This run uses the ASAP7 PDK with modified .lib files. The gates' delay, capacitance and power values were changed, so the results differ from those of the original ASAP7. The other PDK files (.lef, .gds, wire RC) are unchanged.

$ cat src/rtl/next_symbol_unpacker.sv
// rtl/next_symbol_unpacker.sv - splits FIFO words into symbols for the Huffman dictionary
//
// Pops WORD_W-bit words from the input FIFO (one-cycle read latency), presents
// the WORD_W/SYM_W symbols of each word one at a time, paced by dict_ready.
// Signals sticky end-of-stream once the FIFO is empty and eof is set, and
// keeps a saturating count of emitted symbols.
//
// Ports:
//   clk        in   system clock, rising edge
//   n_rst      in   synchronous active-low reset
//   data       in   FIFO read data, valid the cycle after r_en
//   empty      in   FIFO empty flag
//   eof        in   source finished, no further words will be written
//   dict_ready in   dictionary accepts a symbol this cycle
//   r_en       out  FIFO read strobe, one pulse per word
//   char       out  current symbol, registered
//   c_en       out  symbol valid strobe, one pulse per symbol
//   done       out  end of stream, sticky until reset
//   sym_count  out  symbols emitted since reset, saturating

module next_symbol_unpacker #(
  parameter int WORD_W    = 32,
  parameter int SYM_W     = 8,
  parameter bit MSB_FIRST = 1'b1,
  parameter int CNT_W     = 16
) (
  input  logic              clk,
  input  logic              n_rst,
  input  logic [WORD_W-1:0] data,
  input  logic              empty,
  input  logic              eof,
  input  logic              dict_ready,
  output logic              r_en,
  output logic [SYM_W-1:0]  char,
  output logic              c_en,
  output logic              done,
  output logic [CNT_W-1:0]  sym_count
);

  localparam int N     = WORD_W / SYM_W;
  localparam int IDX_W = (N > 1) ? $clog2(N) : 1;
  localparam logic [IDX_W-1:0] LAST_IDX = IDX_W'(N - 1);

  typedef enum logic [2:0] {
    S_IDLE,
    S_READ,
    S_LOAD,
    S_EMIT,
    S_DONE
  } state_t;

  state_t            state;
  state_t            state_nxt;
  logic [WORD_W-1:0] word;
  logic [IDX_W-1:0]  idx;
  logic [SYM_W-1:0]  sym_sel;
  logic              emit;

  always_ff @(posedge clk) begin
    if (!n_rst) begin
      state <= S_IDLE;
    end else begin
      state <= state_nxt;
    end
  end

  // Next state plus the state-decoded strobes. r_en and done come straight
  // from the state so they can never outlive READ/DONE by a cycle.
  always_comb begin
    state_nxt = state;
    r_en      = 1'b0;
    done      = 1'b0;
    emit      = 1'b0;
    case (state)
      S_IDLE: begin
        // A pending word wins over eof so nothing queued is ever dropped.
        if (!empty) begin
          state_nxt = S_READ;
        end else if (eof) begin
          state_nxt = S_DONE;
        end
      end
      S_READ: begin
        r_en      = 1'b1;
        state_nxt = S_LOAD;
      end
      S_LOAD: begin
        state_nxt = S_EMIT;
      end
      S_EMIT: begin
        if (dict_ready) begin
          emit = 1'b1;
          if (idx == LAST_IDX) begin
            // Skip IDLE when another word is waiting: N symbols per N+2 cycles.
            state_nxt = empty ? S_IDLE : S_READ;
          end
        end
      end
      S_DONE: begin
        done = 1'b1;
      end
      default: begin
        state_nxt = S_IDLE;
      end
    endcase
  end

  // Symbol picked by the current index; ordering within the word set by MSB_FIRST.
  always_comb begin
    sym_sel = '0;
    for (int i = 0; i < N; i++) begin
      if (idx == IDX_W'(i)) begin
        if (MSB_FIRST) begin
          sym_sel = word[WORD_W-1-i*SYM_W -: SYM_W];
        end else begin
          sym_sel = word[i*SYM_W +: SYM_W];
        end
      end
    end
  end

  always_ff @(posedge clk) begin
    if (!n_rst) begin
      word      <= '0;
      idx       <= '0;
      char      <= '0;
      c_en      <= 1'b0;
      sym_count <= '0;
    end else begin
      c_en <= emit;
      // data is the FIFO output for the read issued in READ.
      if (state == S_LOAD) begin
        word <= data;
        idx  <= '0;
      end
      if (emit) begin
        char <= sym_sel;
        if (sym_count != {CNT_W{1'b1}}) begin
          sym_count <= sym_count + CNT_W'(1);
        end
        if (idx != LAST_IDX) begin
          idx <= idx + IDX_W'(1);
        end
      end
    end
  end

endmodule

$ cat config.mk
export PLATFORM = asap7
export DESIGN_NAME = next_symbol_unpacker
export DESIGN_NICKNAME = d
export VERILOG_FILES = /design/src/rtl/next_symbol_unpacker.sv
export SDC_FILE = /design/constraint.sdc
export NUM_CORES = 1
export LEC_CHECK = 0
export BUFFER_PORTS_ARGS = -buffer_cell BUFx2_ASAP7_75t_R
export CORE_ASPECT_RATIO = 1.25
export CORE_MARGIN = 1.5
export CORE_UTILIZATION = 50
export CORNER = TC
export DETAILED_ROUTE_END_ITERATION = 10
export PLACE_DENSITY = 0.84
export SLEW_MARGIN = 20
export SYNTH_ARGS = -nofsm -noshare
export SYNTH_HDL_FRONTEND = slang
export SYNTH_SLANG_ARGS = --single-unit
export TC_NLDM_LIB_FILES = /design/modified/asap7sc7p5t_AO_RVT_TT_nldm_211120.lib /design/modified/asap7sc7p5t_INVBUF_RVT_TT_nldm_220122.lib /design/modified/asap7sc7p5t_OA_RVT_TT_nldm_211120.lib /design/modified/asap7sc7p5t_SIMPLE_RVT_TT_nldm_211120.lib /design/modified/asap7sc7p5t_SEQ_RVT_TT_nldm_220123.lib
$ cat constraint.sdc
# times in ps, capacitances in fF
create_clock -name clk -period 283 [get_ports clk]
set_input_delay 14.15 -clock clk [delete_from_list [all_inputs] [get_ports clk]]
set_output_delay 14.15 -clock clk [all_outputs]
set_load 1 [all_outputs]
$ cat asap7_excerpts/config.mk
# Some lines of asap7/config.mk
# A value set with ?= is a default, which the design's own settings replace.
export DONT_USE_CELLS          = *x1p*_ASAP7* *xp*_ASAP7*
export DONT_USE_CELLS          += SDF* ICG*
export IO_PLACER_H             ?= M4
export IO_PLACER_V             ?= M5
export PLACE_DENSITY ?= 0.60
export MIN_ROUTING_LAYER       ?= M2
export MIN_CLK_ROUTING_LAYER   ?= M4
export MAX_ROUTING_LAYER       ?= M7
$ cat asap7_excerpts/tech.lef
# Some lines of asap7/lef/asap7_tech_1x_201209.lef
LAYER M1
  TYPE ROUTING ;
  DIRECTION VERTICAL ;
  PITCH 0.036 ;
  WIDTH 0.018 ;
END M1
LAYER M2
  TYPE ROUTING ;
  DIRECTION HORIZONTAL ;
  WIDTH 0.018 ;
  PITCH 0.045 0.036 ;
END M2
LAYER M3
  TYPE ROUTING ;
  DIRECTION VERTICAL ;
  PITCH 0.036 ;
  WIDTH 0.018 ;
END M3
LAYER M4
  TYPE ROUTING ;
  DIRECTION HORIZONTAL ;
  PITCH 0.048 ;
  WIDTH 0.024 ;
END M4
LAYER M5
  TYPE ROUTING ;
  DIRECTION VERTICAL ;
  PITCH 0.048 ;
  WIDTH 0.024 ;
END M5
LAYER M6
  TYPE ROUTING ;
  DIRECTION HORIZONTAL ;
  PITCH 0.064 ;
  WIDTH 0.032 ;
END M6
LAYER M7
  TYPE ROUTING ;
  DIRECTION VERTICAL ;
  PITCH 0.064 ;
  WIDTH 0.032 ;
  TYPE ROUTING ;
  DIRECTION VERTICAL ;
END M7
# Some lines of asap7/lef/asap7sc7p5t_28_R_1x_220121a.lef
SITE asap7sc7p5t
  CLASS CORE ;
  SIZE 0.054 BY 0.270 ;
END asap7sc7p5t
$ cat asap7_excerpts/setRC.tcl
# Some lines of asap7/setRC.tcl
# Resistance in kohm and capacitance in fF, per um of wire. Final timing uses extracted values instead.
set_layer_rc -layer M2 -resistance 4.62311E-02 -capacitance 1.84542E-01
set_layer_rc -layer M3 -resistance 3.63251E-02 -capacitance 1.53955E-01
set_layer_rc -layer M4 -resistance 2.03083E-02 -capacitance 1.89434E-01
set_layer_rc -layer M5 -resistance 1.93005E-02 -capacitance 1.71593E-01
set_layer_rc -layer M6 -resistance 1.18619E-02 -capacitance 1.76146E-01
set_layer_rc -layer M7 -resistance 1.25311E-02 -capacitance 1.47030E-01
set_wire_rc -signal -resistance 3.23151E-02 -capacitance 1.73323E-01
set_wire_rc -clock -resistance 5.13971E-02 -capacitance 1.44549E-01
$ cat asap7_excerpts/modified/cells.lib
/* Modified .lib (not the original ASAP7 values) */
/* An excerpt, not the whole library; the values are the modified ones that the flow read. Cells:
   for some kinds of gate, the type with the most total area after synthesis (run 1). Some cells of
   the worst setup path after layout (run 1) are included. Some of that path's arcs have their delay
   table, with only the index points near the path's slews and loads. The other tables are samples,
   cut to their first index points. Units and nominal conditions, the same in each file, are given
   once. Other cells, attributes and tables are omitted. */
/* /design/modified/asap7sc7p5t_AO_RVT_TT_nldm_211120.lib (modified) */
library (asap7sc7p5t_AO_RVT_TT_nldm_211120) {
  delay_model : table_lookup;
  capacitive_load_unit (1,ff);
  leakage_power_unit : "1pW";
  time_unit : "1ps";
  voltage_unit : "1V";
  input_threshold_pct_fall : 50;
  input_threshold_pct_rise : 50;
  nom_voltage : 0.7;
  output_threshold_pct_fall : 50;
  output_threshold_pct_rise : 50;
  slew_lower_threshold_pct_fall : 10;
  slew_lower_threshold_pct_rise : 10;
  slew_upper_threshold_pct_fall : 90;
  slew_upper_threshold_pct_rise : 90;
  lu_table_template (delay_template_7x7_x1) {
    variable_1 : input_net_transition;
    variable_2 : total_output_net_capacitance;
  }
  cell (AO21x1_ASAP7_75t_R) {
    area : 0.08748;
    leakage_power () {
      value : 58.2398;
    }
    pin (Y) {
      direction : output;
      function : "(A1 * A2) + (B)";
      max_capacitance : 46.08;
    }
    pin (A1) {
      direction : input;
      capacitance : 0.494862;
    }
    pin (A2) {
      direction : input;
      capacitance : 0.507318;
    }
    pin (B) {
      direction : input;
      capacitance : 0.507956;
    }
  }
  cell (AOI21x1_ASAP7_75t_R) {
    area : 0.11664;
    pin (Y) {
      direction : output;
      function : "(!A1 * !B) + (!A2 * !B)";
      max_capacitance : 23.04;
      timing () {
        related_pin : "A2";
        timing_sense : negative_unate;
        timing_type : combinational;
        cell_rise (delay_template_7x7_x1) {
          index_1 ("5, 10, 20");
          index_2 ("0.36, 0.72, 1.44");
          values ( \
            "11.1967, 13.0218, 16.6148", \
            "12.9604, 14.7634, 18.4006", \
            "15.8358, 17.9277, 21.8055" \
          );
        }
      }
    }
    pin (A1) {
      direction : input;
      capacitance : 0.990143;
    }
    pin (A2) {
      direction : input;
      capacitance : 0.857327;
    }
    pin (B) {
      direction : input;
      capacitance : 1.00959;
    }
  }
}
/* /design/modified/asap7sc7p5t_INVBUF_RVT_TT_nldm_220122.lib (modified) */
library (asap7sc7p5t_INVBUF_RVT_TT_nldm_211120) {
  lu_table_template (delay_template_7x7_x1) {
    variable_1 : input_net_transition;
    variable_2 : total_output_net_capacitance;
  }
  cell (BUFx2_ASAP7_75t_R) {
    area : 0.0729;
    leakage_power () {
      value : 75.0343;
    }
    pin (Y) {
      direction : output;
      function : "A";
      max_capacitance : 92.16;
      timing () {
        related_pin : "A";
        timing_sense : positive_unate;
        timing_type : combinational;
        cell_rise (delay_template_7x7_x1) {
          index_1 ("5, 10");
          index_2 ("1.44, 2.88");
          values ( \
            "14.2255, 17.0106", \
            "15.7187, 18.4453" \
          );
        }
      }
    }
    pin (A) {
      direction : input;
      capacitance : 0.470166;
    }
  }
  cell (INVx1_ASAP7_75t_R) {
    area : 0.04374;
    leakage_power () {
      value : 26.091;
    }
    pin (Y) {
      direction : output;
      function : "!A";
      max_capacitance : 46.08;
    }
    pin (A) {
      direction : input;
      capacitance : 0.607529;
    }
  }
  cell (INVx2_ASAP7_75t_R) {
    area : 0.05832;
    pin (Y) {
      direction : output;
      function : "!A";
      max_capacitance : 92.16;
      timing () {
        related_pin : "A";
        timing_sense : negative_unate;
        timing_type : combinational;
        cell_fall (delay_template_7x7_x1) {
          index_1 ("20, 40, 80, 160");
          index_2 ("1.44, 2.88, 5.76");
          values ( \
            "7.00442, 9.4735, 13.2179", \
            "9.19785, 12.6105, 17.689", \
            "12.0008, 16.7215, 23.8276", \
            "15.4708, 22.0002, 31.6879" \
          );
        }
      }
    }
    pin (A) {
      direction : input;
      capacitance : 1.16895;
    }
  }
}
/* /design/modified/asap7sc7p5t_OA_RVT_TT_nldm_211120.lib (modified) */
library (asap7sc7p5t_OA_RVT_TT_nldm_211120) {
  lu_table_template (delay_template_7x7_x1) {
    variable_1 : input_net_transition;
    variable_2 : total_output_net_capacitance;
  }
  power_lut_template (power_template_7x7_x1) {
    variable_1 : input_transition_time;
    variable_2 : total_output_net_capacitance;
  }
  cell (OA211x2_ASAP7_75t_R) {
    area : 0.11664;
    leakage_power () {
      value : 76.0541;
    }
    pin (Y) {
      direction : output;
      function : "(A1 * B * C) + (A2 * B * C)";
      max_capacitance : 92.16;
      timing () {
        related_pin : "A1";
        timing_sense : positive_unate;
        timing_type : combinational;
        cell_rise (delay_template_7x7_x1) {
          index_1 ("5, 10, 20");
          index_2 ("1.44, 2.88, 5.76");
          values ( \
            "28.1331, 32.6104, 40.0856", \
            "29.64, 34.1228, 41.5892", \
            "32.9498, 37.4165, 44.8608" \
          );
        }
      }
      internal_power () {
        related_pin : "C";
        when : "(!A1 * A2 * B)";
        rise_power (power_template_7x7_x1) {
          index_1 ("5, 10, 20");
          index_2 ("1.44, 2.88");
          values ( \
            "0.135014, 0.139449", \
            "0.1336, 0.138134", \
            "0.132592, 0.136779" \
          );
        }
      }
    }
    pin (A1) {
      direction : input;
      capacitance : 0.444164;
    }
    pin (A2) {
      direction : input;
      capacitance : 0.470386;
    }
    pin (B) {
      direction : input;
      capacitance : 0.358369;
    }
    pin (C) {
      direction : input;
      capacitance : 0.368053;
    }
  }
}
/* /design/modified/asap7sc7p5t_SIMPLE_RVT_TT_nldm_211120.lib (modified) */
library (asap7sc7p5t_SIMPLE_RVT_TT_nldm_211120) {
  lu_table_template (delay_template_7x7_x1) {
    variable_1 : input_net_transition;
    variable_2 : total_output_net_capacitance;
  }
  power_lut_template (power_template_7x7_x1) {
    variable_1 : input_transition_time;
    variable_2 : total_output_net_capacitance;
  }
  cell (AND2x2_ASAP7_75t_R) {
    area : 0.08748;
    leakage_power () {
      value : 104.85;
    }
    pin (Y) {
      direction : output;
      function : "(A * B)";
      max_capacitance : 92.16;
      timing () {
        related_pin : "A";
        timing_sense : positive_unate;
        timing_type : combinational;
        cell_rise (delay_template_7x7_x1) {
          index_1 ("5, 10");
          index_2 ("1.44, 2.88");
          values ( \
            "17.6594, 20.9158", \
            "18.7602, 22.0068" \
          );
        }
      }
    }
    pin (A) {
      direction : input;
      capacitance : 0.497826;
    }
    pin (B) {
      direction : input;
      capacitance : 0.542112;
    }
  }
  cell (NAND2x1_ASAP7_75t_R) {
    area : 0.08748;
    leakage_power () {
      value : 40.1436;
    }
    pin (Y) {
      direction : output;
      function : "(!A) + (!B)";
      max_capacitance : 46.08;
      timing () {
        related_pin : "A";
        timing_sense : negative_unate;
        timing_type : combinational;
        cell_rise (delay_template_7x7_x1) {
          index_1 ("5, 10");
          index_2 ("0.72, 1.44");
          values ( \
            "9.44316, 12.1406", \
            "11.0042, 13.7901" \
          );
        }
      }
      internal_power () {
        related_pin : "B";
        rise_power (power_template_7x7_x1) {
          index_1 ("5, 10");
          index_2 ("0.72, 1.44");
          values ( \
            "0.172567, 0.179431", \
            "0.165778, 0.171156" \
          );
        }
      }
    }
    pin (A) {
      direction : input;
      capacitance : 1.03969;
    }
    pin (B) {
      direction : input;
      capacitance : 1.03985;
    }
  }
  cell (NOR2x1_ASAP7_75t_R) {
    area : 0.08748;
    leakage_power () {
      value : 52.5202;
    }
    pin (Y) {
      direction : output;
      function : "(!A * !B)";
      max_capacitance : 46.08;
      timing () {
        related_pin : "A";
        timing_sense : negative_unate;
        timing_type : combinational;
        cell_rise (delay_template_7x7_x1) {
          index_1 ("5, 10, 20");
          index_2 ("0.72, 1.44");
          values ( \
            "10.2557, 13.356", \
            "11.9173, 15.042", \
            "14.5553, 18.0323" \
          );
        }
      }
    }
    pin (A) {
      direction : input;
      capacitance : 1.16158;
    }
    pin (B) {
      direction : input;
      capacitance : 1.17993;
    }
  }
  cell (OR3x1_ASAP7_75t_R) {
    area : 0.08748;
    leakage_power () {
      value : 54.3326;
    }
    pin (Y) {
      direction : output;
      function : "(A) + (B) + (C)";
      max_capacitance : 46.08;
    }
    pin (A) {
      direction : input;
      capacitance : 0.621084;
    }
    pin (B) {
      direction : input;
      capacitance : 0.580715;
    }
    pin (C) {
      direction : input;
      capacitance : 0.581015;
    }
  }
  cell (OR4x1_ASAP7_75t_R) {
    area : 0.10206;
    pin (Y) {
      direction : output;
      function : "(A) + (B) + (C) + (D)";
      max_capacitance : 46.08;
      timing () {
        related_pin : "A";
        timing_sense : positive_unate;
        timing_type : combinational;
        cell_fall (delay_template_7x7_x1) {
          index_1 ("10, 20, 40, 80");
          index_2 ("1.44, 2.88, 5.76, 11.52, 23.04");
          values ( \
            "27.4606, 32.4185, 40.694, 55.4828, 83.7652", \
            "29.215, 34.1533, 42.4378, 57.247, 85.5127", \
            "33.4928, 38.3924, 46.6835, 61.4819, 89.7578", \
            "40.1284, 45.3575, 53.8952, 68.8469, 97.1647" \
          );
        }
      }
      timing () {
        related_pin : "D";
        timing_sense : positive_unate;
        timing_type : combinational;
        cell_fall (delay_template_7x7_x1) {
          index_1 ("20, 40");
          index_2 ("0.72, 1.44, 2.88");
          values ( \
            "29.6617, 32.7211, 37.669", \
            "32.2209, 35.2713, 40.1942" \
          );
        }
      }
    }
    pin (A) {
      direction : input;
      capacitance : 0.625984;
    }
    pin (B) {
      direction : input;
      capacitance : 0.579448;
    }
    pin (C) {
      direction : input;
      capacitance : 0.575166;
    }
    pin (D) {
      direction : input;
      capacitance : 0.595594;
    }
  }
  cell (XNOR2x1_ASAP7_75t_R) {
    area : 0.17496;
    leakage_power () {
      value : 106.88;
    }
    pin (Y) {
      direction : output;
      function : "(A * B) + (!A * !B)";
      max_capacitance : 46.08;
      timing () {
        related_pin : "A";
        timing_sense : positive_unate;
        timing_type : combinational;
        when : "B";
        cell_rise (delay_template_7x7_x1) {
          index_1 ("5, 10");
          index_2 ("0.72, 1.44, 2.88");
          values ( \
            "16.2013, 18.0276, 20.942", \
            "17.4078, 19.1539, 22.1352" \
          );
        }
      }
    }
    pin (A) {
      direction : input;
      capacitance : 1.80828;
    }
    pin (B) {
      direction : input;
      capacitance : 1.80446;
    }
  }
}
/* /design/modified/asap7sc7p5t_SEQ_RVT_TT_nldm_220123.lib (modified) */
library (asap7sc7p5t_SEQ_RVT_TT_nldm_220123) {
  lu_table_template (delay_template_7x7) {
    variable_1 : input_net_transition;
    variable_2 : total_output_net_capacitance;
  }
  power_lut_template (passive_power_template_7x1) {
    variable_1 : input_transition_time;
  }
  cell (DFFHQNx1_ASAP7_75t_R) {
    area : 0.2916;
    leakage_power () {
      value : 158.519;
    }
    pin (QN) {
      direction : output;
      function : "IQN";
      max_capacitance : 46.08;
      timing () {
        related_pin : "CLK";
        timing_sense : non_unate;
        timing_type : rising_edge;
        cell_rise (delay_template_7x7) {
          index_1 ("20, 40");
          index_2 ("5.76, 11.52, 23.04");
          values ( \
            "62.3948, 81.3024, 117.824", \
            "66.7183, 85.6368, 122.146" \
          );
        }
      }
    }
    pin (CLK) {
      direction : input;
      capacitance : 0.52221;
      internal_power () {
        when : "(!D * !QN)";
        fall_power (passive_power_template_7x1) {
          index_1 ("5, 10");
          values ( \
            "0.545145, 0.541885" \
          );
        }
      }
    }
    pin (D) {
      direction : input;
      capacitance : 0.614704;
    }
    ff (IQN,IQNN) {
      clocked_on : "CLK";
      next_state : "!D";
    }
  }
}
# results with the modified .lib
Cells and area after synthesis (run 1), for the excerpt's cell types.
Instances and area: DFFHQNx1 (number 62, area of all instances 18.079 sq um); OA211x2 (number 62, area of all instances 7.232 sq um); NAND2x1 (number 53, area of all instances 4.636 sq um); BUFx2 (number 63, area of all instances 4.593 sq um); INVx1 (number 50, area of all instances 2.187 sq um); OR3x1 (number 14, area of all instances 1.225 sq um); AND2x2 (number 9, area of all instances 0.787 sq um); XNOR2x1 (number 4, area of all instances 0.700 sq um); OR4x1 (number 6, area of all instances 0.612 sq um); AO21x1 (number 4, area of all instances 0.350 sq um); NOR2x1 (number 3, area of all instances 0.262 sq um); AOI21x1 (number 1, area of all instances 0.117 sq um); INVx2 (number 1, area of all instances 0.058 sq um); other types (15) (number 37, area of all instances 4.097 sq um); all cells (number 369, area of all instances 44.936 sq um).

Cell delays on the worst setup path of the routed design (run 1). Extracted parasitics: loads include the wires, and delays are computed at the effective capacitance, not at the whole load.

Path kind: register -> register. Clock arrival at the launching flip-flop: 50.1 ps.

Arc by arc: DFFHQNx1 (arc CLK to QN, edges rise to rise, input wire delay 0.0 ps, input transition 32.5 ps, fanout 8, load capacitance 6.53 fF, cell delay 67.4 ps); INVx2 (arc A to Y, edges rise to fall, input wire delay 0.4 ps, input transition 55.3 ps, fanout 3, load capacitance 2.03 fF, cell delay 11.8 ps); OR4x1 (arc A to Y, edges fall to fall, input wire delay 0.1 ps, input transition 13.8 ps, fanout 13, load capacitance 9.55 fF, cell delay 50.0 ps); OR4x1 (arc A to Y, edges fall to fall, input wire delay 1.9 ps, input transition 58.8 ps, fanout 3, load capacitance 2.51 fF, cell delay 40.2 ps); OR4x1 (arc D to Y, edges fall to fall, input wire delay 0.2 ps, input transition 20.9 ps, fanout 1, load capacitance 0.96 fF, cell delay 30.8 ps); AOI21x1 (arc A2 to Y, edges fall to rise, input wire delay 0.1 ps, input transition 11.9 ps, fanout 1, load capacitance 0.81 fF, cell delay 15.8 ps).

Arrival: 268.9 ps. Required time: 321.1 ps. Setup slack: 52.2 ps.

# results with the modified .lib
==> results.sh, run 1 <==
export IMPL_grt_util_m2=0.1340
export IMPL_tns_ps=0
export IMPL_synth_flop_cell="DFFHQNx1"
export IMPL_diodes=0
export IMPL_crit_path_max_fanout=13
export IMPL_vdd_ir_drop_max_v=0.002792
export IMPL_cts_buffers=9
export IMPL_core_area_sq_um=86.43
export IMPL_synth_seq_cells=62
export IMPL_dpl_worst_slack_ps=56.49
export IMPL_async_flop_share=0
export IMPL_fin_crit_sh=0.8156
export IMPL_max_stage_delay_ps=67
export IMPL_maxCapViolCount=0
export IMPL_syn_to_final_growth_pct=15.48
export IMPL_grt_pass1_vias=2984
export IMPL_period_minus_slack_ps=230.8
export IMPL_final_core_util=0.6004
export IMPL_port_buffers=63
export IMPL_worstPathArrival_ps=269
export IMPL_leakage_uw=0.02754
export IMPL_drt_m2_wl_um=303
export IMPL_htree_num_levels=3
export IMPL_grt_pass1_wl_um=1321
export IMPL_root_buffer="BUFx2"
export IMPL_finalHoldViolations=0
export IMPL_start_util=0.5199
export IMPL_boundaryPins=64
export IMPL_fill_cells=468
export IMPL_synth_seq_area_share=0.4023
export IMPL_syn_cell_area_sq_um=44.94
export IMPL_clock_sinks=62
export IMPL_via_per_inst=6.222
export IMPL_cts_resized_gates=0
export IMPL_final_common_cell="BUFx2"
export IMPL_crit_path_frequent_cell="OR4x1"
export IMPL_drtIter0Drc=115
export IMPL_synth_cells=369
export IMPL_vias=3080
export IMPL_setup_viol=0
export IMPL_fmax_mhz=4333
export IMPL_drive_gt1_frac=0.4773
export IMPL_startpoint_type="flip-flop"
export IMPL_drt_first_pass_iters=3
export IMPL_final_cell_mix="BUFx2, OA211x2, DFFHQNx1, NAND2x1, INVx1"
export IMPL_placed_cells=446
export IMPL_synth_fp_nets=406
export IMPL_fp_row_count=38
export IMPL_path_cells="INVx2 > OR4x1 > OR4x1 > OR4x1 > AOI21x1"
export IMPL_overflow=0
export IMPL_netlist_cell_type_count=28
export IMPL_track_usage=0.06373
export IMPL_busiest_layer="M2"
export IMPL_rsz0062_at_grt="no"
export IMPL_place_congestion=0.5301
export IMPL_ant_nets=0
export IMPL_worstPathRequired_ps=321
export IMPL_fp_dieH_um=13.60
export IMPL_finalMaxSlewViolations=0
export IMPL_yosysWarnings=1
export IMPL_cts_buffer_depth=2
export IMPL_cts_tree="done"
export IMPL_worst_pin_slew_ps=114.3
export IMPL_slew_headroom=0.6429
export IMPL_min_path_type="in -> reg"
export IMPL_status="finished clean"
export IMPL_final_cell_count_no_fill=495
export IMPL_die_area_sq_um=156.1
export IMPL_layout_setup_ws_ps=52.19
export IMPL_drc=0
export IMPL_die_w_um=11.48
export IMPL_grt_max_degree=66
export IMPL_wl_m3_um=385
export IMPL_clkTransAtPathRegs_ps=32
export IMPL_cellPowerDensity_mw_per_mm2=11160
export IMPL_wl_per_cell_um=1.612
export IMPL_dp_hpwl_um=574.4
export IMPL_avgSynthCellArea_sq_um=0.1218
export IMPL_clk_latency_ps=51
export IMPL_m4WireLength_um=76
export IMPL_path_class="reg -> reg"
export IMPL_routed_wl_um=798
export IMPL_use_m4=0.03028
export IMPL_crit_path_end_kind="flip-flop"
export IMPL_final_nets=451
export IMPL_cp_slowest_cell="DFFHQNx1"
export IMPL_gr_usage_m3=0.1249
export IMPL_skew_ps=5.360
## critical path: cells and delay by family, from the launching register on
kind | cells | cell delay, ps
and+or+nand+nor | 3 | 121
DFF | 1 | 67
AOI/OAI and AO/OA | 1 | 16
buffers and inverters | 1 | 12
## cells by family (layout without fill, tap and decap cells)
family | count (synthesis) | count (layout) | share of synthesized area
AOI/OAI and AO/OA | 72 | 72 | 0.1836
xor gates and xnor gates | 7 | 7 | 0.02628
buffers and inverters | 118 | 168 | 0.1613
DFF | 62 | 62 | 0.4023
and+or+nand+nor | 110 | 110 | 0.2265
## per-layer routing
| metal | part of all wire | vias to the layer above |
|---|---|---|
| M4 | 0.095 | 36 |
| M7 | 0 | - |
| M3 | 0.48 | 160 |
| M6 | 0 | 0 |
| M2 | 0.38 | 1602 |
| M1 | - | 1282 |
| M5 | 0.041 | 0 |
## state kept, by name, summed over array words and instances, names as in the netlist
register and count:
word 32, idx 2, char 8, sym_count 16, state 3, c_en 1
## layout make-up
type	instances	area (sq um)	share of cell area
clock buffers	11	1.531	0.02950
flip-flops and latches	62	18.08	0.3484
clock inverters	5	0.7144	0.01377
well taps	76	2.216	0.04271
repair buffers	101	7.494	0.1444
inverters	51	2.245	0.04327
multi-input cells	189	19.61	0.3779
## per-stage QoR
step | instance area, sq um | total power (uW) | hold WS (ps)
3_5_place_dp | 47.24 | 386.3 | 51.46
5_1_grt | 51.89 | 596.9 | 1.363
4_1_cts | 51.82 | 580.9 | 1.633
6_report | 51.89 | 578.9 | 5.377
3_3_place_gp | 47.24 | 385.0 | 50.59
2_1_floorplan | 44.94 | 384.7 | 39.03
## worst paths after layout
check | from | end | slack (ps) | cells after the start
worst max register to register | state[2] | sym_count[15] | 52 | 5
worst min register to register | sym_count[15] | sym_count[15] | 52 | 1
worst max-delay path | state[2] | sym_count[15] | 52 | 5
worst min-delay path | empty | state[2] | 5 | 3
## report_power, final
group	internal (uW)	switching, uW	total, uW
sequential	276	17.0	293
clock	83.7	113	197
combinational	44.7	44.3	89.0
## repair_timing
item | CTS | global route
hold endpoints to repair | 32 | 1
setup buffers | 0 | 0
hold buffers | 32 | 1
## cells in the mapped netlist (2+ instances only)
cell | count | area (sq um)
OA211x2 | 62 | 7.232
AND4x1 | 5 | 0.5103
OR5x1 | 5 | 0.5832
OAI21x1 | 3 | 0.3499
OA21x2 | 2 | 0.2041
AND3x1 | 7 | 0.6124
NAND2x1 | 53 | 4.636
OR4x1 | 6 | 0.6124
BUFx2 | 63 | 4.593
NOR2x1 | 3 | 0.2624
AND2x2 | 9 | 0.7873
OR5x2 | 2 | 0.2624
BUFx3 | 3 | 0.2624
INVx1 | 50 | 2.187
XNOR2x1 | 4 | 0.6998
AO21x1 | 4 | 0.3499
OR3x1 | 14 | 1.225
DFFHQNx1 | 62 | 18.08
XNOR2x2 | 3 | 0.4811
Power figures use the tool's default switching activity.
==> run 2: changes to the inputs <==
ABC_AREA = 1   (was unset)
clock period = 220 ps   (was 283 ps; I/O delays follow)
# results with the modified .lib
==> run 2 against run 1 <==
  * Wire length rose by 18%
  * Critical path depth rose by 2
  * Power rose by 92%
  * Area after synthesis rose by 3.9%
  * Clock power rose by 30%
  * Synthesized cell count rose by 6.8%
  * Sequential cell count did not move
  * Maximum frequency rose by 6.2%
  * Die area rose by 3.0%
  * Sequential share of layout area fell by 4.3 points
  * Highest routed layer unchanged
==> results.sh, run 2 <==
export IMPL_syn_to_final_growth_pct=26.88
export IMPL_vdd_ir_drop_max_v=0.006323
export IMPL_synth_flop_cell="DFFHQNx1"
export IMPL_drive_gt1_frac=0.4602
export IMPL_final_common_cell="BUFx2"
export IMPL_via_per_inst=6.086
export IMPL_start_util=0.5165
export IMPL_finalMaxSlewViolations=0
export IMPL_drc=0
export IMPL_clkTransAtPathRegs_ps=32
export IMPL_boundaryPins=64
export IMPL_crit_path_end_kind="flip-flop"
export IMPL_worstPathRequired_ps=270
export IMPL_internal_power_uw=724.2
export IMPL_clock_sinks=62
export IMPL_final_area_sq_um=59.25
export IMPL_syn_cell_area_sq_um=46.70
export IMPL_dpl_worst_slack_ps=9.937
export IMPL_grt_pass1_vias=3344
export IMPL_switchingPower_uw=386.1
export IMPL_routed_wl_um=945
export IMPL_worstPathArrival_ps=267
export IMPL_root_buffer="BUFx2"
export IMPL_maxCapViolCount=0
export IMPL_skew_ps=4.695
export IMPL_fmax_mhz=4601
export IMPL_period_minus_slack_ps=217.4
export IMPL_min_delay_start="data[11]"
export IMPL_clk_latency_ps=52
export IMPL_fill_cells=460
export IMPL_place_congestion=0.5244
export IMPL_clkPwrFrac=0.231
export IMPL_synth_area_leader_cell="DFFHQNx1"
export IMPL_synth_most_common_cell="INVx1"
export IMPL_fp_row_count=39
export IMPL_final_nets=547
export IMPL_power_frac_seq=0.453
export IMPL_avgSynthCellArea_sq_um=0.1185
export IMPL_wl_per_cell_um=1.594
export IMPL_cp_startpoint="state[2]"
export IMPL_r2r_start="state[2]"
export IMPL_track_usage=0.07099
export IMPL_grt_pass1_wl_um=1494
export IMPL_final_cell_mix="BUFx2, INVx1, DFFHQNx1, NAND2x1, OA21x2"
export IMPL_synth_fp_nets=431
export IMPL_yosysWarnings=1
export IMPL_status="finished clean"
export IMPL_fin_crit_sh=0.9880
export IMPL_cts_buffers=9
export IMPL_port_buffers=63
export IMPL_cts_buffer_depth=2
export IMPL_drtIter0Drc=112
export IMPL_startpoint_type="flip-flop"
export IMPL_dp_hpwl_um=670.9
export IMPL_synth_seq_area_share=0.3871
export IMPL_leakage_uw=0.03265
export IMPL_netlist_cell_type_count=27
export IMPL_comb_power_share=0.316
export IMPL_cts_tree="done"
export IMPL_largest_reg_flops=32
export IMPL_switching_share=0.3478
export IMPL_finalHoldViolations=0
export IMPL_setup_viol=0
export IMPL_netlist_area_leader_share=0.3871
export IMPL_htree_num_levels=3
export IMPL_vias=3609
export IMPL_cts_setup_buffers=0
export IMPL_layout_setup_ws_ps=2.649
export IMPL_grt_max_degree=43
export IMPL_slew_headroom=0.7884
export IMPL_synth_area_top_cells="DFFHQNx1, NAND2x1, OAI21x1"
export IMPL_path_class="reg -> reg"
export IMPL_die_area_sq_um=160.7
export IMPL_core_area_sq_um=90.41
export IMPL_ant_nets=0
export IMPL_cellPowerDensity_mw_per_mm2=18740
export IMPL_crit_path_max_fanout=42
export IMPL_reg_top3="word (32), sym_count (16), char (8)"
export IMPL_synth_seq_cells=62
export IMPL_diodes=0
export IMPL_min_path_type="in -> reg"
export IMPL_die_w_um=11.64
export IMPL_worst_pin_slew_ps=67.70
export IMPL_synth_cells=394
export IMPL_fp_dieH_um=13.81
export IMPL_synth_commonest_cells="INVx1, DFFHQNx1, NAND2x1, BUFx2, OA21x2"
export IMPL_overflow=0
export IMPL_drt_first_pass_iters=4
export IMPL_dpl_cell_area_sq_um=52.47
export IMPL_async_flop_share=0
export IMPL_largest_register="word"
run 2: cell types whose count changed in the layout (fill, tap and decap cells not counted), sizes merged, moves of 6 or more:
cell and change:
OR5 -7, OAI21 +24, AOI21 +9, AND2 -6, BUF +47, NAND2 -8
INV +19, OR3 +11, OA211 -39, AO21 +14, OA21 +26, NOR2 +7
XNOR2 -7
run 2: path summary, 6_finish.rpt:
kind | slack [ps] | endpoint | cells after the start
min | 5 | word[11] | 3
max reg2reg | 3 | idx[0] | 7
max | 3 | idx[0] | 7
min reg2reg | 57 | sym_count[4] | 2
run 2: logic make-up after synthesis:
logic type,synth area share
DFF,0.3871
and+or+nand+nor,0.2092
buffers and inverters,0.1389
AOI/OAI and AO/OA,0.2507
xor gates and xnor gates,0.01405
run 2: repair_timing:
| item | CTS | global route |
|---|---|---|
| setup endpoints to repair | 0 | 1 |
| hold buffers | 44 | 17 |
| hold endpoints to repair | 33 | 17 |
| resized for setup | 0 | 2 |
run 2: worst max-delay path, cell delays in order, from the launching register on:
cell and delay (ps):
DFFHQNx1 56, INVx1 16, OR3x1 27, BUFx8 30, NAND2x2 20, NAND2x1 9, AO21x1 28, AND3x1 15
run 2: per-stage QoR:
step,instances,hold WS (ps),TNS [ps],total power (uW),utilization
final,593,4.857,0,1110,0.6554
after global routing,593,0.7745,-1.133,1145,0.6554
after CTS,576,1.619,0,1100,0.6407
after detailed placement,516,39.05,0,846.2,0.5804
after global placement,516,38.57,0,843.1,0.5804
after floorplan,394,21.35,0,829.9,-
run 2: power by group through the flow:
stage          Sequential (uW)  Combinational [uW]  Clock (uW)
2_1_floorplan              515                 315           0
3_3_place_gp               518                 326           0
3_5_place_dp               518                 328           0
4_1_cts                    503                 341         256
5_1_grt                    508                 369         269
6_report                   503                 351         257
run 2: layout make-up:
cell class	count	area [sq um]	share of cell area
clock buffer	11	1.531	0.02584
clock inverter	5	0.7144	0.01206
inverter	70	3.120	0.05266
multi-input combinational	219	22.19	0.3745
sequential	62	18.08	0.3051
tap	78	2.274	0.03839
timing repair buffer	148	11.34	0.1914
run 2: metal layers:
metal  up-vias  wire length, um  GRT usage
M1        1483                -          -
M2        1867              317     0.1423
M3         212              502     0.1528
M4          47               81    0.02006
M5           0               44    0.02934
M6           0                0          0
M7           -                0          0
==> run 3: changes to the inputs <==
==> constraint.sdc (replaced) <==
# times in ps, capacitances in fF
create_clock -name clk -period 220 [get_ports clk]
set_input_delay 44 -clock clk [delete_from_list [all_inputs] [get_ports clk]]
set_output_delay 44 -clock clk [all_outputs]
set_load 1 [all_outputs]
# results with the modified .lib
==> run 3 against run 2 <==
  * Worst hold slack improved by 7.5 ps
  * Sequential share of layout area is 2.6 points higher
  * Power fell by 5.2%
  * Setup slack got worse by 2.2 ps
  * Maximum frequency fell by 1.0%
  * Sequential cell count did not move
  * Combinational power shrank 5%
  * Final area is 7.9% lower
  * Clock skew down 0.052 ps
  * Critical endpoint unchanged
==> results.sh, run 3 (same netlist as run 2, synthesis figures left out) <==
export IMPL_dp_hpwl_um=690.1
export IMPL_cts_tree="done"
export IMPL_clkTransAtPathRegs_ps=30
export IMPL_cts_buffer_depth=2
export IMPL_rsz0062_at_grt="no"
export IMPL_clock_sinks=62
export IMPL_final_area_sq_um=54.57
export IMPL_min_path_type="in -> reg"
export IMPL_slew_headroom=0.7517
export IMPL_port_buffers=63
export IMPL_core_area_sq_um=90.41
export IMPL_diodes=0
export IMPL_final_common_cell="BUFx2"
export IMPL_dpl_worst_slack_ps=9.232
export IMPL_largest_register="word"
export IMPL_drc=0
export IMPL_wl_per_cell_um=1.634
export IMPL_htree_num_levels=3
export IMPL_grt_pass1_vias=3194
export IMPL_skew_ps=4.643
export IMPL_worstPathArrival_ps=269
export IMPL_grt_max_degree=43
export IMPL_start_util=0.5165
export IMPL_leakage_uw=0.03043
export IMPL_crit_path_max_fanout=42
export IMPL_place_congestion=0.5470
export IMPL_drt_m2_wl_um=307
export IMPL_root_buffer="BUFx2"
export IMPL_die_area_sq_um=160.7
export IMPL_tns_ps=0
export IMPL_drive_gt1_frac=0.3996
export IMPL_reg2reg_slack_ps=0.4
export IMPL_setup_viol=0
export IMPL_worstPathRequired_ps=269
export IMPL_crit_path_end_kind="flip-flop"
export IMPL_worst_pin_slew_ps=79.45
export IMPL_dpl_cell_area_sq_um=52.50
export IMPL_finalHoldViolations=0
export IMPL_period_minus_slack_ps=219.6
export IMPL_vdd_ir_drop_max_v=0.006002
export IMPL_fin_crit_sh=0.9981
export IMPL_maxCapViolCount=0
export IMPL_clk_latency_ps=51
export IMPL_final_cell_mix="BUFx2, INVx1, DFFHQNx1, NAND2x1, OA21x2"
export IMPL_fmax_mhz=4554
export IMPL_die_w_um=11.64
export IMPL_finalMaxSlewViolations=0
export IMPL_syn_to_final_growth_pct=16.86
export IMPL_wl_m3_um=452
export IMPL_boundaryPins=64
export IMPL_drt_first_pass_iters=3
export IMPL_m4WireLength_um=76
export IMPL_vias=3323
export IMPL_reg_top3="word (32), sym_count (16), char (8)"
export IMPL_cellPowerDensity_mw_per_mm2=19290
export IMPL_cts_hold_buf=0
export IMPL_cts_buffers=9
export IMPL_status="finished clean"
export IMPL_drtIter0Drc=87
export IMPL_startpoint_type="flip-flop"
export IMPL_via_per_inst=6.200
export IMPL_overflow=0
export IMPL_fp_row_count=39
export IMPL_grt_pass1_wl_um=1444
export IMPL_fp_dieH_um=13.81
export IMPL_final_nets=490
export IMPL_path_class="reg -> reg"
export IMPL_layout_setup_ws_ps=0.4233
export IMPL_largest_reg_flops=32
export IMPL_ant_nets=0
export IMPL_routed_wl_um=876
export IMPL_track_usage=0.06840
[run 3: timing repair]
| item | 4_1_cts | 5_1_grt |
|---|---|---|
| gates resized for setup | 0 | 5 |
| setup buffers | 0 | 3 |
| setup endpoints to repair | 0 | 4 |
[run 3: final cells by class]
cell class / instances / area [sq um]
multi-input combinational: 219 / 22.31
tap: 78 / 2.274
timing repair buffer: 91 / 7.173
clock buffer: 10 / 1.094
sequential: 62 / 18.09
clock inverter: 6 / 0.4957
inverter: 70 / 3.135
fill: 480 / 35.84
[run 3: path summary, 6_finish.rpt]
check / endpoint / startpoint / cells after the start
worst max register to register: idx[0] / state[2] / 7
worst min-delay path: c_en / dict_ready / 4
worst min register to register: sym_count[15] / sym_count[15] / 3
worst max-delay path: idx[0] / state[2] / 7
[run 3: critical path, cell delays in order (launching register included)]
cell      delay, ps
DFFHQNx1         58
INVx2            13
OR3x1            27
BUFx6f           24
NAND2x2          22
NAND2x1           9
AO21x1           28
AND3x1           15
[run 3: through the flow]
| step | util | cells | hold slack, ps | power, uW |
|---|---|---|---|---|
| 4_1_cts | 0.5983 | 533 | 10.57 | 1049 |
| 3_3_place_gp | 0.5807 | 517 | 57.28 | 842.8 |
| 6_report | 0.6036 | 536 | 12.38 | 1053 |
| 3_5_place_dp | 0.5807 | 517 | 59.17 | 847.0 |
| 5_1_grt | 0.6036 | 536 | 8.953 | 1090 |
| 2_1_floorplan | - | 394 | 50.44 | 829.9 |
[run 3: where the power goes]
| group | internal [uW] | leakage (uW) | switching (uW) | total [uW] |
|---|---|---|---|---|
| sequential | 453 | 0.00948 | 52.4 | 505 |
| clock | 74.5 | 0.00102 | 140 | 214 |
| combinational | 157 | 0.0199 | 176 | 333 |
[run 3: layer usage]
metal,GRT usage,share of wire,vias to the layer above
M2,0.1359,0.35,1744
M6,0,0,0
M5,0.02658,0.045,0
M3,0.1447,0.52,172
M7,0,0,-
M1,-,-,1369
M4,0.02551,0.087,38
